## src/rtl/param_pin_lock_pkg.sv

```systemverilog
// Shared state encoding and entry-mode constants for the PIN lock.
package param_pin_lock_pkg;

    typedef enum logic [2:0] {
        StIdle    = 3'd0,
        StEnter   = 3'd1,
        StCheck   = 3'd2,
        StOpen    = 3'd3,
        StNewpin  = 3'd4,
        StLockout = 3'd5
    } state_e;

    // Which action a verified PIN leads to.
    typedef enum logic {
        ModeUnlock = 1'b0,
        ModeSet    = 1'b1
    } mode_e;

endpackage

```

## src/rtl/pin_entry_buf.sv

```systemverilog
// Digit collector: MSB-first shift register, digit count and inter-digit timeout timer.
module pin_entry_buf #(
    parameter int unsigned DIGIT_W  = 4,
    parameter int unsigned PIN_LEN  = 4,
    parameter int unsigned ENTRY_TO = 64
) (
    input  logic                        clk,
    input  logic                        rst,
    input  logic                        clear,
    input  logic                        enable,
    input  logic                        digit_valid,
    input  logic [DIGIT_W-1:0]          digit,
    output logic [DIGIT_W*PIN_LEN-1:0]  pin_buf,
    output logic [DIGIT_W*PIN_LEN-1:0]  shifted,
    output logic                        last_digit,
    output logic                        timeout
);

    localparam int unsigned PIN_W = DIGIT_W * PIN_LEN;
    localparam int unsigned CNT_W = $clog2(PIN_LEN + 1);
    localparam int unsigned TMR_W = $clog2(ENTRY_TO + 1);

    logic [CNT_W-1:0] count;
    logic [TMR_W-1:0] timer;

    // Buffer contents once the current digit is shifted in; also the new PIN on a last digit.
    assign shifted    = (pin_buf << DIGIT_W) | PIN_W'(digit);
    assign last_digit = enable && digit_valid && (count == CNT_W'(PIN_LEN - 1));
    assign timeout    = enable && !digit_valid && (timer == TMR_W'(ENTRY_TO - 1));

    // Shift digits in, count them, and time the gaps between them.
    always_ff @(posedge clk or posedge rst) begin
        if (rst) begin
            pin_buf <= '0;
            count   <= '0;
            timer   <= '0;
        end else if (clear) begin
            pin_buf <= '0;
            count   <= '0;
            timer   <= '0;
        end else if (enable) begin
            if (digit_valid) begin
                pin_buf <= shifted;
                count   <= last_digit ? '0 : count + CNT_W'(1);
                timer   <= '0;
            end else if (!timeout) begin
                timer <= timer + TMR_W'(1);
            end
        end
    end

endmodule

```

## src/rtl/param_pin_lock.sv

```systemverilog
// Parameterised PIN lock with unlock/PIN-change entry, retry limit and timed lockout.
module param_pin_lock #(
    parameter int unsigned DIGIT_W     = 4,
    parameter int unsigned PIN_LEN     = 4,
    parameter int unsigned MAX_TRIES   = 3,
    parameter int unsigned LOCKOUT_CYC = 16,
    parameter int unsigned ENTRY_TO    = 64,
    parameter logic [DIGIT_W*PIN_LEN-1:0] DEFAULT_PIN = 16'h1234
) (
    input  logic                               clk,
    input  logic                               rst,
    input  logic                               digit_valid,
    input  logic [DIGIT_W-1:0]                 digit,
    input  logic                               cmd_unlock,
    input  logic                               cmd_setpin,
    input  logic                               cmd_relock,
    input  logic                               abort,
    output logic                               unlocked,
    output logic                               busy,
    output logic                               pin_ok,
    output logic                               pin_err,
    output logic                               intrusion_alert,
    output logic [$clog2(MAX_TRIES+1)-1:0]     fail_cnt
);

    import param_pin_lock_pkg::*;

    localparam int unsigned PIN_W = DIGIT_W * PIN_LEN;
    localparam int unsigned FW    = $clog2(MAX_TRIES + 1);
    localparam int unsigned LW    = $clog2(LOCKOUT_CYC + 1);

    state_e           state;
    mode_e            mode;
    logic [PIN_W-1:0] stored_pin;
    logic [LW-1:0]    lock_timer;
    logic [FW-1:0]    fail_next;

    logic             collecting;
    logic             buf_clear;
    logic [PIN_W-1:0] pin_buf;
    logic [PIN_W-1:0] shifted;
    logic             last_digit;
    logic             timeout;

    // Buffer runs only while collecting digits; it is held empty everywhere except CHECK,
    // which still needs the just-collected PIN for the comparison.
    always_comb begin
        collecting = (state == StEnter) || (state == StNewpin);
        buf_clear  = (collecting && abort) ||
                     (state == StIdle) || (state == StOpen) || (state == StLockout);
        fail_next  = (fail_cnt == FW'(MAX_TRIES)) ? fail_cnt : fail_cnt + FW'(1);
    end

    pin_entry_buf #(
        .DIGIT_W  (DIGIT_W),
        .PIN_LEN  (PIN_LEN),
        .ENTRY_TO (ENTRY_TO)
    ) u_entry (
        .clk         (clk),
        .rst         (rst),
        .clear       (buf_clear),
        .enable      (collecting),
        .digit_valid (digit_valid),
        .digit       (digit),
        .pin_buf     (pin_buf),
        .shifted     (shifted),
        .last_digit  (last_digit),
        .timeout     (timeout)
    );

    // Control FSM; every output is a register updated alongside the state.
    always_ff @(posedge clk or posedge rst) begin
        if (rst) begin
            state           <= StIdle;
            mode            <= ModeUnlock;
            stored_pin      <= DEFAULT_PIN;
            lock_timer      <= '0;
            unlocked        <= 1'b0;
            busy            <= 1'b0;
            pin_ok          <= 1'b0;
            pin_err         <= 1'b0;
            intrusion_alert <= 1'b0;
            fail_cnt        <= '0;
        end else begin
            pin_ok  <= 1'b0;
            pin_err <= 1'b0;
            unique case (state)
                StIdle: begin
                    if (cmd_setpin) begin
                        state <= StEnter;
                        mode  <= ModeSet;
                        busy  <= 1'b1;
                    end else if (cmd_unlock) begin
                        state <= StEnter;
                        mode  <= ModeUnlock;
                        busy  <= 1'b1;
                    end
                end
                StEnter: begin
                    if (abort || timeout) begin
                        state <= StIdle;
                        busy  <= 1'b0;
                    end else if (last_digit) begin
                        state <= StCheck;
                    end
                end
                StCheck: begin
                    // Whole-word compare: a wrong early digit gives no early verdict.
                    if (pin_buf == stored_pin) begin
                        pin_ok   <= 1'b1;
                        fail_cnt <= '0;
                        if (mode == ModeSet) begin
                            state <= StNewpin;
                        end else begin
                            state    <= StOpen;
                            unlocked <= 1'b1;
                            busy     <= 1'b0;
                        end
                    end else begin
                        pin_err  <= 1'b1;
                        fail_cnt <= fail_next;
                        if (fail_next == FW'(MAX_TRIES)) begin
                            state           <= StLockout;
                            intrusion_alert <= 1'b1;
                            lock_timer      <= '0;
                        end else begin
                            state <= StIdle;
                            busy  <= 1'b0;
                        end
                    end
                end
                StOpen: begin
                    if (cmd_relock) begin
                        state    <= StIdle;
                        unlocked <= 1'b0;
                    end else if (cmd_setpin) begin
                        state <= StNewpin;
                        busy  <= 1'b1;
                    end
                end
                StNewpin: begin
                    if (abort || timeout) begin
                        state    <= StIdle;
                        unlocked <= 1'b0;
                        busy     <= 1'b0;
                    end else if (last_digit) begin
                        stored_pin <= shifted;
                        state      <= StIdle;
                        unlocked   <= 1'b0;
                        busy       <= 1'b0;
                    end
                end
                StLockout: begin
                    if (lock_timer == LW'(LOCKOUT_CYC - 1)) begin
                        state           <= StIdle;
                        intrusion_alert <= 1'b0;
                        fail_cnt        <= '0;
                        busy            <= 1'b0;
                    end else begin
                        lock_timer <= lock_timer + LW'(1);
                    end
                end
                default: begin
                    state <= StIdle;
                    busy  <= 1'b0;
                end
            endcase
        end
    end

endmodule

```

## config.mk

```make
export PLATFORM = ihp-sg13g2
export DESIGN_NAME = param_pin_lock
export DESIGN_NICKNAME = d
export VERILOG_FILES = /design/src/rtl/param_pin_lock_pkg.sv /design/src/rtl/pin_entry_buf.sv /design/src/rtl/param_pin_lock.sv
export SDC_FILE = /design/constraint.sdc
export NUM_CORES = 1
export LEC_CHECK = 0
export BUFFER_PORTS_ARGS = -buffer_cell sg13g2_buf_2
export CORE_MARGIN = 20
export CORE_UTILIZATION = 61
export CTS_BUF_LIST = sg13g2_buf_8
export DETAILED_ROUTE_END_ITERATION = 16
export PLACE_DENSITY_LB_ADDON = 0.3
export SLEW_MARGIN = 20
export SYNTH_ARGS = -nofsm -noshare
export SYNTH_HDL_FRONTEND = slang
export SYNTH_SLANG_ARGS = --single-unit
```

## constraint.sdc

```tcl
create_clock -name clk -period 1.62 [get_ports clk]
set_clock_uncertainty 0.2 [all_clocks]
set_input_delay 0.081 -clock clk [delete_from_list [all_inputs] [get_ports clk]]
set_output_delay 0.081 -clock clk [all_outputs]
set_load 0.1 [all_outputs]
```

## Word level (Yosys, flattened, before mapping)

Index checks and enable logic that the tools add are counted.

- Register bits after elaboration: 58
- Bits of input ports: 11
- Output and inout port bits: 7
- Word-level logic and storage cells: 131

- $add $sub $neg: 4
- Equality and inequality tests: 28
- Mux-type cells: 57
- Bitwise operators: 2
- Reduce and logical (&&, ||, !) cells: 27

Operators by type and width:

| operator | count |
|---|---|
| $mux W16 | 3 |
| $mux W3 | 16 |
| $mux W7 | 4 |
| $mux W1 | 22 |
| $pmux W3 S6 | 1 |
| $eq A16 B16 Y1 | 1 |
| $ne A2 B2 Y1 const B | 8 |
| $or A16 B4 Y16 | 1 |
| $mux W5 | 3 |
| $ne A3 B3 Y1 const B | 5 |
| $pmux W5 S2 | 1 |
| $reduce_and A5 Y1 | 2 |
| $eq A3 B2 Y1 const B | 3 |
| $reduce_and A2 Y1 | 4 |
| $reduce_and A4 Y1 | 2 |
| $reduce_and A8 Y1 | 1 |
| $reduce_bool A2 Y1 | 4 |
| $add A7 B1 Y7 const B | 1 |
| $eq A7 B6 Y1 const B | 1 |
| $eq A3 B3 Y1 const B | 2 |
| $mux W2 | 3 |
| $ne A3 B1 Y1 const B | 2 |
| $pmux W1 S6 | 1 |
| $add A5 B1 Y5 const B | 1 |
| 16 further kinds | 26 |

## Logic depth before layout (Yosys ltp)

Gate-level depths: netlist of run 1.

- Depth in word-level cells: 8
- Mapped depth: 8
- Depth with buffers taken out: 6

## By module

Synthesis of run 1 repeated with hierarchy kept, for this count alone.

- Cells, all modules: 317
- Area total of the unflattened synthesis: 5,388.7 um2

By module, submodules not included:

| module | times used | cells each | area each (um2) | sequential area each (um2) |
|---|---|---|---|---|
| param_pin_lock | 1 | 176 | 3,098.9 | 1,567.6 |
| pin_entry_buf | 1 | 141 | 2,289.8 | 1,273.7 |

## Worst setup path before layout of run 1

No wires, ideal clock.

- Kind: flip-flop to flip-flop
- Start: register u_entry.pin_buf[11]
- End: register busy
- Setup time: 0.124 ns
- Arrival time: 1.119 ns
- Required time: 1.296 ns
- Setup slack: 0.177 ns
- Stages on the path, launching flop included: 8
- Buffers on the path: 1
- Period minus slack after synthesis: 1.443 ns
- Path through: dfrbpq_1 -> xor2_1 -> nor4_1 -> nand4_1 -> buf_1 -> mux2_1 -> nand4_1 -> mux2_1

- Word-level cells in the longest chain between the ends: 3
- Elaborated cells between the ends (all ways): 6
- Classes of those cells: eq/ne: 3; mux: 2; reduce/logical: 1

RTL lines:

| element | RTL line | source |
|---|---|---|
| from (decl) | pin_entry_buf.sv:13 | `output logic [DIGIT_W*PIN_LEN-1:0] pin_buf,` |
| from (signal assigned) | pin_entry_buf.sv:43 | `pin_buf <= shifted;` |
| $eq A16 B16 Y1 (*) | param_pin_lock.sv:109 | `if (pin_buf == stored_pin) begin` |
| $ne A3 B3 Y1 (no line) or $mux W1 (tied branches) | -- |  |
| $reduce_and A8 Y1 (no line) or $pmux W1 S6 (tied branches) | -- |  |
| to (signal assigned) | param_pin_lock.sv:102 | `busy <= 1'b0;` |
| to (signal assigned) | param_pin_lock.sv:117 | `busy <= 1'b0;` |
| to (signal assigned) | param_pin_lock.sv:128 | `busy <= 1'b0;` |
| to (decl) | param_pin_lock.sv:19 | `output logic busy,` |

Mark *: on every way between the ends. The rest lies on a longest branch, timed or not.
A chain may end at the register's enable or synchronous reset.

## Worst setup path after layout of run 1

- Start: register u_entry.pin_buf[2]
- End: register busy

The elaborated chain is that of the path after synthesis.

==> flow_metrics.py, run 1 <==
metrics = {
    "clock_tree": {
        "path_clk_slew_ps": 30,
        "clk_latency_ps": 220,
        "cts_tree": "done",
        "cts_buffer_depth": 2,
        "h-tree-depth": 4,
        "cts_buffers": 17,
        "cts_root_buf": "buf_8",
        "cts_sinks": 58,
    },
    "floorplanning": {
        "fp.dieH_um": 132,
        "die_w_um": 132,
        "n_tap_cell": 0,
        "initial_utilization_pct": 64.4,
        "io-pin-count": 18,
        "row_count": 23,
        "dieArea_um2": 17300,
        "core_area_um2": 7930,
    },
    "layout": {
        "final_cell_mix": "54 x dfrbpq_1, 40 x inv_1, 28 x buf_1",
        "fin_util_pct": 77.2,
        "num_antenna_cells": 0,
        "drive_gt1_share_pct": 15.1,
        "fin_nets": 372,
        "nFillCells": 319,
        "mostFrequentLayoutCell": "dfrbpq_1",
        "syn_to_final_growth_pct": 19.8,
    },
    "global_route": {
        "grt_overflow_total": 0,
        "grt_use_total_pct": 6.90,
        "grt_pass1_vias": 2342,
        "grt_pass1_wl_um": 13500,
        "grt_max_degree": 17,
        "antenna_found_initial": 0,
    },
    "synthesis": {
        "synth.ff_latch_count": 58,
        "synth_comb_area_leader": "simple AND/OR/NAND/NOR gates",
        "synth_top_area_share_pct": 55.6,
        "syn_nets": 298,
        "synthDistinctLibCells": 27,
        "syn_area_um2": 5110,
        "ys_seq_area_share_pct": 55.6,
        "yosys_most_used_dff": "dfrbpq_1",
        "synth_compound_area_share_pct": 12.0,
        "synth_area_leaders": "dfrbpq_1 56%, mux2_1 5.7%, a22oi_1 5.3%",
        "synth_warnings": 1,
        "synth_cells": 287,
        "synthSimpleGateAreaFrac_pct": 16.1,
        "yosysTopAreaCell": "dfrbpq_1",
        "synth_mux_area_share_pct": 5.68,
        "synth_xor_area_share_pct": 5.11,
        "syn_area_per_cell_um2": 17.8,
    },
    "worst_hold_path": {
        "hp-class": "register to register",
        "hold_depth": 1,
        "hold_start": "u_entry.count[2]",
    },
    "critical_path": {
        "crit_path_start_kind": "register",
        "cp-end-kind": "register",
        "startpoint": "u_entry.pin_buf[2]",
        "critPathKind": "register to register",
        "rr_startpoint": "u_entry.pin_buf[2]",
        "worstPathArrival_ps": 1530,
        "cp_data_required_time_ps": 1520,
        "r2r_cells": 7,
        "cp_max_fo": 7,
    },
    "sta": {
        "fin_crit_ps": 1630,
        "hold_viol_final": 0,
        "grt_setup_unrepaired": "yes",
        "slew_headroom_pct": 90.2,
        "tightest_slew_ps": 246,
        "hold_slack_ps": 88.9,
        "fmax_ghz": 0.615,
        "layout_setup_ws_ps": -6.74,
        "finalSetupViolations": 1,
        "finalMaxSlewViolations": 0,
        "min_period_over_period_pct": 100,
        "drv_fanout": 1,
    },
    "routing": {
        "remaining_drc_errors": 0,
        "wl_metal4_um": 504,
        "drtIter0Drc": 138,
        "via_per_inst": 6.51,
        "routedWlPerCell_um": 23.4,
        "drtPass1Iterations": 5,
        "routed_wl_um": 8520,
        "ant_nets": 0,
        "dr_wl_metal3_um": 3460,
        "vias": 2375,
        "drt-metal2-wl_um": 4560,
    },
    "placed_design": {
        "dp_hpwl_um": 5860,
        "routabilityCongestion": 0.488,
        "port_buffers": 17,
    },
    "status": {
        "violations": "max-fanout violations, negative setup slack",
        "outcome": "finished, violations left",
    },
    "pwr": {
        "leakagePower_nw": 156,
        "power-per-cell-area_nw_per_um2": 744,
        "max-vdd-ir-drop_mv": 10.2,
    },
    "job": {
        "maxCapViolCount": 0,
    },
}
## final timing paths
kind | slack, ps | to
min in group asynchronous | 330 | lock_timer[2]
min reg2reg | 90 | u_entry.count[2]
min | 90 | u_entry.count[2]
max | -7 | busy
max reg2reg | -7 | busy
max in group asynchronous | 430 | state[0]
## routing by layer
metal   part of all wire, %  GRT usage (%)  vias up
Metal1                    -              -     1189
Metal5                    0              0        -
Metal2                   53           17.8     1083
Metal4                  5.9          0.108        0
Metal3                   41           10.6      103
## critical path, stage by stage, from the launching register on
cell and delay (ps):
dfrbpq_1 200, xnor2_1 140, nor4_2 170, nand4_1 180, buf_2 150, mux2_1 160
nand4_1 140, mux2_1 160
## cell families (layout without fill, tap and decap cells)
logic type,Yosys count,in the layout
AO/OA/AOI/OAI,61,61
XOR/XNOR,18,18
buffers and inverters,44,122
flip-flops,58,58
multiplexers,16,16
AND/OR/NAND/NOR,90,90
## flip-flops by register name, summed over array words and instances, names as in the netlist
| register | count |
|---|---|
| pin_ok | 1 |
| fail_cnt | 2 |
| unlocked | 1 |
| stored_pin | 16 |
| state | 3 |
| u_entry.timer | 7 |
| lock_timer | 5 |
| u_entry.pin_buf | 16 |
| intrusion_alert | 1 |
| mode | 1 |
| u_entry.count | 3 |
| pin_err | 1 |
| busy | 1 |
## per-stage QoR
step                power (mW)  worst slack, ps  instances  area, um2  setup TNS (ps)
floorplan                 3.10              114        287       5110               0
global placement          3.31             39.8        325       5420               0
detailed placement        3.33             7.30        325       5420               0
CTS                       4.52             8.11        358       6010               0
global route              4.74            -63.9        365       6120           -69.6
finish                    4.55            -6.74        365       6120           -6.74
## Yosys cell counts (all sizes together), types with 2 or more instances
| master | n |
|---|---|
| a21o | 3 |
| a21oi | 16 |
| a22oi | 25 |
| and2 | 4 |
| and3 | 2 |
| buf | 10 |
| dfrbpq | 58 |
| inv | 34 |
| mux2 | 16 |
| nand2 | 22 |
| nand2b | 7 |
| nand3 | 8 |
| nand3b | 3 |
| nand4 | 4 |
| nor2 | 13 |
| nor2b | 3 |
| nor3 | 9 |
| nor4 | 8 |
| o21ai | 16 |
| or2 | 5 |
| or3 | 2 |
| xnor2 | 7 |
| xor2 | 11 |
## layout make-up
class                           count  area (um2)  area share (%)
Clock inverter                      6        32.7           0.534
Inverter                           34         185            3.02
Timing Repair Buffer               65         617            10.1
Sequential cell                    58        2850            46.5
Multi-Input combinational cell    185        2040            33.3
Clock buffer                       17         401            6.55
## what timing repair did
| action | CTS | global route |
|---|---|---|
| pin swaps | 1 | 4 |
| cloned | 0 | 0 |
| hold endpoints to repair | 19 | 0 |
| setup buffers | 0 | 7 |
| hold buffers | 10 | 0 |
| resized for setup | 0 | 10 |
| setup endpoints to repair | 1 | 10 |
## where the power goes
group	total (mW)	switching, mW	internal [mW]
Sequential	2.36	0.126	2.23
Clock	1.17	0.404	0.771
Combinational	1.02	0.663	0.354
Note: power is estimated with default switching activity, not from simulation.
==> run 2: changes to the inputs <==
ABC_AREA = 1   (was not set)
==> run 2 against run 1 <==
Net effect:
- the flow finishes with violations (max-fanout violations)
- synthesized cell count is 14% higher
- global-route usage up 0.089 points
- largest power group unchanged
- worst hold slack worse by 2.2 ps
- sequential share of layout area down 0.74 points
- clock-buffer cell count unchanged
- combinational power rose by 30%
- critical endpoint is now stored_pin[9]
==> flow_metrics.py, run 2 <==
metrics = {
    "status": {
        "outcome": "finished, violations left",
        "violations": "max-fanout violations",
    },
    "critical_path": {
        "critical_path_cell_count": 13,
        "cp-endpoint": "stored_pin[9]",
        "crit_path_start_kind": "register",
        "worstPathCellList": "inv_2 > nor3_2 > nor2_2 > buf_1 > nor2_1 > nand3_1 > nand2_1 > nor2b_1 > nand2_2 > buf_8 > buf_2 > nand2_1 > o21ai_1",
        "cp-end-kind": "register",
        "cp_common_cell": "nand2_1",
        "r2r_cells": 13,
        "cp_data_required_time_ps": 1510,
        "path_buf_inv": 4,
        "rr_startpoint": "state[2]",
        "cp_max_fo": 8,
        "worstPathArrival_ps": 1460,
        "cp_slowest_stage_delay_ps": 220,
        "rrSetupSlack_ps": 50,
        "critPathSlowestCell": "dfrbpq_2",
        "worstReg2RegEnd": "stored_pin[9]",
        "path_delay_family": "simple AND/OR/NAND/NOR gates",
        "critPathKind": "register to register",
        "startpoint": "state[2]",
    },
    "floorplanning": {
        "initial_utilization_pct": 64.6,
        "fp.dieH_um": 132,
        "core_area_um2": 7970,
        "n_tap_cell": 0,
        "dieArea_um2": 17400,
        "io-pin-count": 18,
        "row_count": 23,
        "die_w_um": 132,
    },
    "clock_tree": {
        "cts_buffers": 17,
        "cts_buffer_depth": 2,
        "cts_sinks": 58,
        "path_clk_slew_ps": 30,
        "h-tree-depth": 4,
        "cts_tree": "done",
        "cts_root_buf": "buf_8",
        "clk_latency_ps": 220,
    },
    "layout": {
        "num_antenna_cells": 0,
        "drive_gt1_share_pct": 16.2,
        "mostFrequentLayoutCell": "nand2_1",
        "nFillCells": 325,
        "syn_to_final_growth_pct": 20.5,
        "fin_nets": 421,
        "final_cell_mix": "64 x nand2_1, 56 x dfrbpq_1, 49 x inv_1",
        "top_regs": "stored_pin: 16 flops, u_entry.pin_buf: 16 flops, u_entry.timer: 7 flops",
        "fin_util_pct": 77.9,
    },
    "global_route": {
        "grt_overflow_total": 0,
        "grt_pass1_vias": 2288,
        "grt_max_degree": 17,
        "grt_use_total_pct": 6.99,
        "antenna_found_initial": 0,
        "grt_pass1_wl_um": 13600,
    },
    "sta": {
        "fmax_ghz": 0.639,
        "min_period_over_period_pct": 96.7,
        "drv_fanout": 1,
        "hold_slack_ps": 86.7,
        "setup_tns_ps": 0,
        "hold_viol_final": 0,
        "tightest_slew_ps": 218,
        "finalSetupViolations": 0,
        "slew_headroom_pct": 91.3,
        "fin_crit_ps": 1570,
        "finalMaxSlewViolations": 0,
    },
    "synthesis": {
        "ys_seq_area_share_pct": 55.1,
        "yosys_most_used_dff": "dfrbpq_1",
        "synth_warnings": 1,
        "syn_nets": 338,
        "synth.ff_latch_count": 58,
        "synthSimpleGateAreaFrac_pct": 23.1,
        "post-synth-top-count-cell": "nand2_1",
        "syn_area_per_cell_um2": 15.8,
        "synth_common_cells": "65 x nand2_1, 58 x dfrbpq_1, 43 x inv_1, 43 x o21ai_1, 24 x nor2_1",
        "synth_xor_area_share_pct": 4.51,
        "synth_mux_area_share_pct": 0.704,
        "synth_area_leaders": "dfrbpq_1 55%, nand2_1 9.2%, o21ai_1 7.6%",
        "syn_area_um2": 5150,
        "synth_compound_area_share_pct": 10.7,
        "synth_top_area_share_pct": 55.1,
        "synthDistinctLibCells": 30,
        "yosysTopAreaCell": "dfrbpq_1",
        "synth_cells": 327,
        "synth_comb_area_leader": "simple AND/OR/NAND/NOR gates",
    },
    "routing": {
        "ant_nets": 0,
        "drtPass1Iterations": 4,
        "remaining_drc_errors": 0,
        "drtIter0Drc": 129,
        "vias": 2417,
        "routedWlPerCell_um": 20.8,
        "via_per_inst": 5.84,
        "routed_wl_um": 8610,
    },
    "pwr": {
        "leakagePower_nw": 154,
        "max-vdd-ir-drop_mv": 5.96,
        "power-per-cell-area_nw_per_um2": 800,
    },
    "worst_hold_path": {
        "hp-class": "register to register",
    },
    "placed_design": {
        "port_buffers": 17,
        "dp_hpwl_um": 6190,
        "routabilityCongestion": 0.480,
    },
    "job": {
        "maxCapViolCount": 0,
    },
}
==> run 2: cell type report <==
type | count | area, um2 | share of cell area, %
clock buffer | 17 | 401 | 6.46
multi-input combinational | 218 | 2020 | 32.5
inverter | 46 | 256 | 4.12
timing repair buffer | 69 | 659 | 10.6
clock inverter | 6 | 32.7 | 0.526
sequential | 58 | 2840 | 45.8
==> run 2: worst min-delay path by stage <==
stage	slack [ps]	endpoint	start	depth (start not counted)
after floorplan	-40	stored_pin[2]	digit[2]	1
after global placement	40	stored_pin[2]	digit[2]	2
after detailed placement	40	stored_pin[2]	digit[2]	2
after CTS	90	u_entry.count[2]	u_entry.count[2]	1
after global routing	90	u_entry.count[2]	u_entry.count[2]	1
final	90	u_entry.count[2]	u_entry.count[2]	1
==> run 2: power by group <==
part           total (mW)  switching (mW)  internal, mW
clock                1.18           0.404         0.771
sequential           2.46           0.136          2.33
combinational        1.33           0.895         0.435
==> run 2: layer usage <==
layer | share of wire (%) | wire length, um | vias up | track usage (%)
Metal3 | 40 | 3470 | 62 | 10.3
Metal4 | 4.9 | 425 | 0 | 0
Metal2 | 55 | 4710 | 1084 | 18.7
Metal1 | - | - | 1271 | -
Metal5 | 0 | 0 | - | 0
==> run 2: repair_timing <==
| action | CTS | global route |
|---|---|---|
| endpoints found under the hold margin | 18 | 0 |
| gates resized for setup | 0 | 4 |
| hold buffers | 11 | 0 |
| setup endpoints to repair | 0 | 17 |
| setup buffers | 0 | 17 |
==> run 2: logic make-up (layout without fill, tap and decap cells) <==
logic type      Yosys count  in the layout
mux                       2              2
simple gates            141            141
compound gates           59             59
buf+inv                  51            138
xor+xnor                 16             16
flops                    58             58
==> run 2: through the flow <==
stage                     instance area [um2]  power, mW  std cells  setup slack (ps)
after floorplan                          5150       3.36        327               114
after global placement                   5460       3.64        363               142
after detailed placement                 5460       3.68        363              69.8
after CTS                                6070       4.92        397              49.5
after global routing                     6210       5.18        414             -41.2
final                                    6210       4.97        414              53.9
==> run 3: changes to the inputs <==
CORE_UTILIZATION = 55   (was 61)
clock period = 1.4 ns   (was 1.62 ns; I/O delays follow)
==> run 3 against run 2 <==
Net effect:
- the flow finishes with violations (max-fanout violations, negative setup slack)
- cell count grew 9.7%
- clock-buffer cell count unchanged
- clock power up 15%
- global-route usage increased by 0.074 points
- worst setup slack lost 160 ps
- combinational power is 44% higher
- critical path depth shrank 2
- largest cell class unchanged
==> flow_metrics.py, run 3 (synthesis gave the netlist of run 2 again) <==
metrics = {
    "status": {
        "outcome": "finished, violations left",
        "violations": "max-fanout violations, negative setup slack",
    },
    "placed_design": {
        "routabilityCongestion": 0.477,
        "dp_hpwl_um": 6460,
        "placed_cell_area_um2": 5750,
        "dpl_worst_slack_ps": -68.2,
        "port_buffers": 17,
    },
    "layout": {
        "fin_area_um2": 6800,
        "syn_to_final_growth_pct": 32.0,
        "mostFrequentLayoutCell": "buf_1",
        "num_antenna_cells": 0,
        "final_cell_mix": "63 x buf_1, 54 x nand2_1, 50 x dfrbpq_1",
        "top_regs": "stored_pin: 16 flops, u_entry.pin_buf: 16 flops, u_entry.timer: 7 flops",
        "drive_gt1_share_pct": 24.7,
        "fin_nets": 461,
    },
    "floorplanning": {
        "fp.dieH_um": 137,
        "dieArea_um2": 18700,
        "core_area_um2": 8750,
        "die_w_um": 137,
        "io-pin-count": 18,
        "row_count": 24,
        "n_tap_cell": 0,
        "initial_utilization_pct": 58.9,
    },
    "pwr": {
        "max-vdd-ir-drop_mv": 10.9,
        "power-per-cell-area_nw_per_um2": 901,
        "total_power_mw": 6.13,
        "leakagePower_nw": 176,
    },
    "sta": {
        "slew_headroom_pct": 90.8,
        "finalMaxSlewViolations": 0,
        "finalSetupViolations": 22,
        "fmax_ghz": 0.662,
        "min_period_over_period_pct": 108,
        "tightest_slew_ps": 231,
        "grt_setup_unrepaired": "yes",
        "drv_fanout": 1,
        "hold_viol_final": 0,
        "layout_setup_ws_ps": -111,
        "setup_tns_ps": -956,
        "fin_crit_ps": 1510,
    },
    "routing": {
        "via_per_inst": 5.65,
        "drt-metal2-wl_um": 5350,
        "dr_wl_metal3_um": 3740,
        "wl_metal4_um": 363,
        "routedWlPerCell_um": 20.9,
        "drtIter0Drc": 149,
        "routed_wl_um": 9500,
        "drtPass1Iterations": 4,
        "vias": 2566,
        "remaining_drc_errors": 0,
        "ant_nets": 0,
    },
    "global_route": {
        "grt_overflow_total": 0,
        "grt_pass1_wl_um": 14400,
        "grt_pass1_vias": 2481,
        "grt_max_degree": 17,
        "grt_use_total_pct": 7.06,
        "antenna_found_initial": 0,
    },
    "clock_tree": {
        "h-tree-depth": 4,
        "cts_buffers": 17,
        "cts_tree": "done",
        "clk_latency_ps": 220,
        "cts_sinks": 58,
        "path_clk_slew_ps": 30,
        "cts_buffer_depth": 2,
        "cts_root_buf": "buf_8",
    },
    "worst_hold_path": {
        "whs_endpoint": "u_entry.count[1]",
        "hold_start": "digit_valid",
        "hp-class": "input pin to register",
        "hold_depth": 5,
    },
    "critical_path": {
        "cp_data_required_time_ps": 1300,
        "cp-end-kind": "register",
        "worstPathArrival_ps": 1410,
        "rrSetupSlack_ps": -110,
        "cp_common_cell": "nand3_1",
        "critPathSlowestCell": "dfrbpq_1",
        "cp_max_fo": 3,
        "crit_path_start_kind": "register",
        "worstReg2RegEnd": "busy",
        "r2r_cells": 11,
        "cp_slowest_stage_delay_ps": 190,
        "rr_startpoint": "u_entry.timer[2]",
        "worstPathCellList": "inv_1 > nor2_2 > nand3_1 > nor2_2 > nand3_1 > buf_1 > nand3_1 > nand3_1 > nor2_2 > nand3_1 > nand2_2",
        "critPathKind": "register to register",
    },
    "job": {
        "maxCapViolCount": 0,
    },
}
run 3: power by group:
part           switching [mW]  internal, mW
registers               0.148          2.70
clock network           0.469         0.892
logic                    1.18         0.743
run 3: worst max-delay path by stage:
| stage | startpoint | to | slack (ps) | cells past startpoint |
|---|---|---|---|---|
| floorplan | state[2] | busy | 40 | 12 |
| global placement | state[0] | stored_pin[1] | -8 | 10 |
| detailed placement | state[2] | stored_pin[10] | -70 | 10 |
| CTS | state[0] | state[2] | -10 | 11 |
| global route | u_entry.timer[2] | busy | -200 | 11 |
| finish | u_entry.timer[2] | busy | -110 | 11 |
run 3: what timing repair did:
item	CTS	global route
gates resized for setup	9	44
setup endpoints to repair	30	51
setup buffers	6	19
pin swaps	10	22
endpoints found under the hold margin	14	3
hold buffers	10	1
run 3: stage by stage:
stage          hold slack [ps]  util [%]  std cells
6_report                  43.7      77.7        454
3_5_place_dp              25.1      65.7        395
5_1_grt                   51.8      77.7        454
2_1_floorplan            -48.6         -        327
3_3_place_gp              22.7      65.7        395
4_1_cts                   6.42      73.3        434
run 3: cell type report:
cell class	instances	area, um2
Inverter	46	270
Multi-Input combinational cell	218	2120
Clock buffer	17	401
Fill cell	353	1950
Sequential cell	58	2860
Clock inverter	6	32.7
Timing Repair Buffer	109	1130
run 3: worst max-delay path, delay by kind of cell, from the launching register on:
kind / cells / cell delay [ps]
buf+inv: 2 / 160
flops: 1 / 190
simple gates: 9 / 830
run 3: metal layers:
metal   vias to the layer above  part of all wire, %  GRT usage [%]
Metal5                        -                 0.51              0
Metal4                        5                  3.8              0
Metal3                       65                   39           10.6
Metal2                     1149                   56           18.6
Metal1                     1347                    -              -
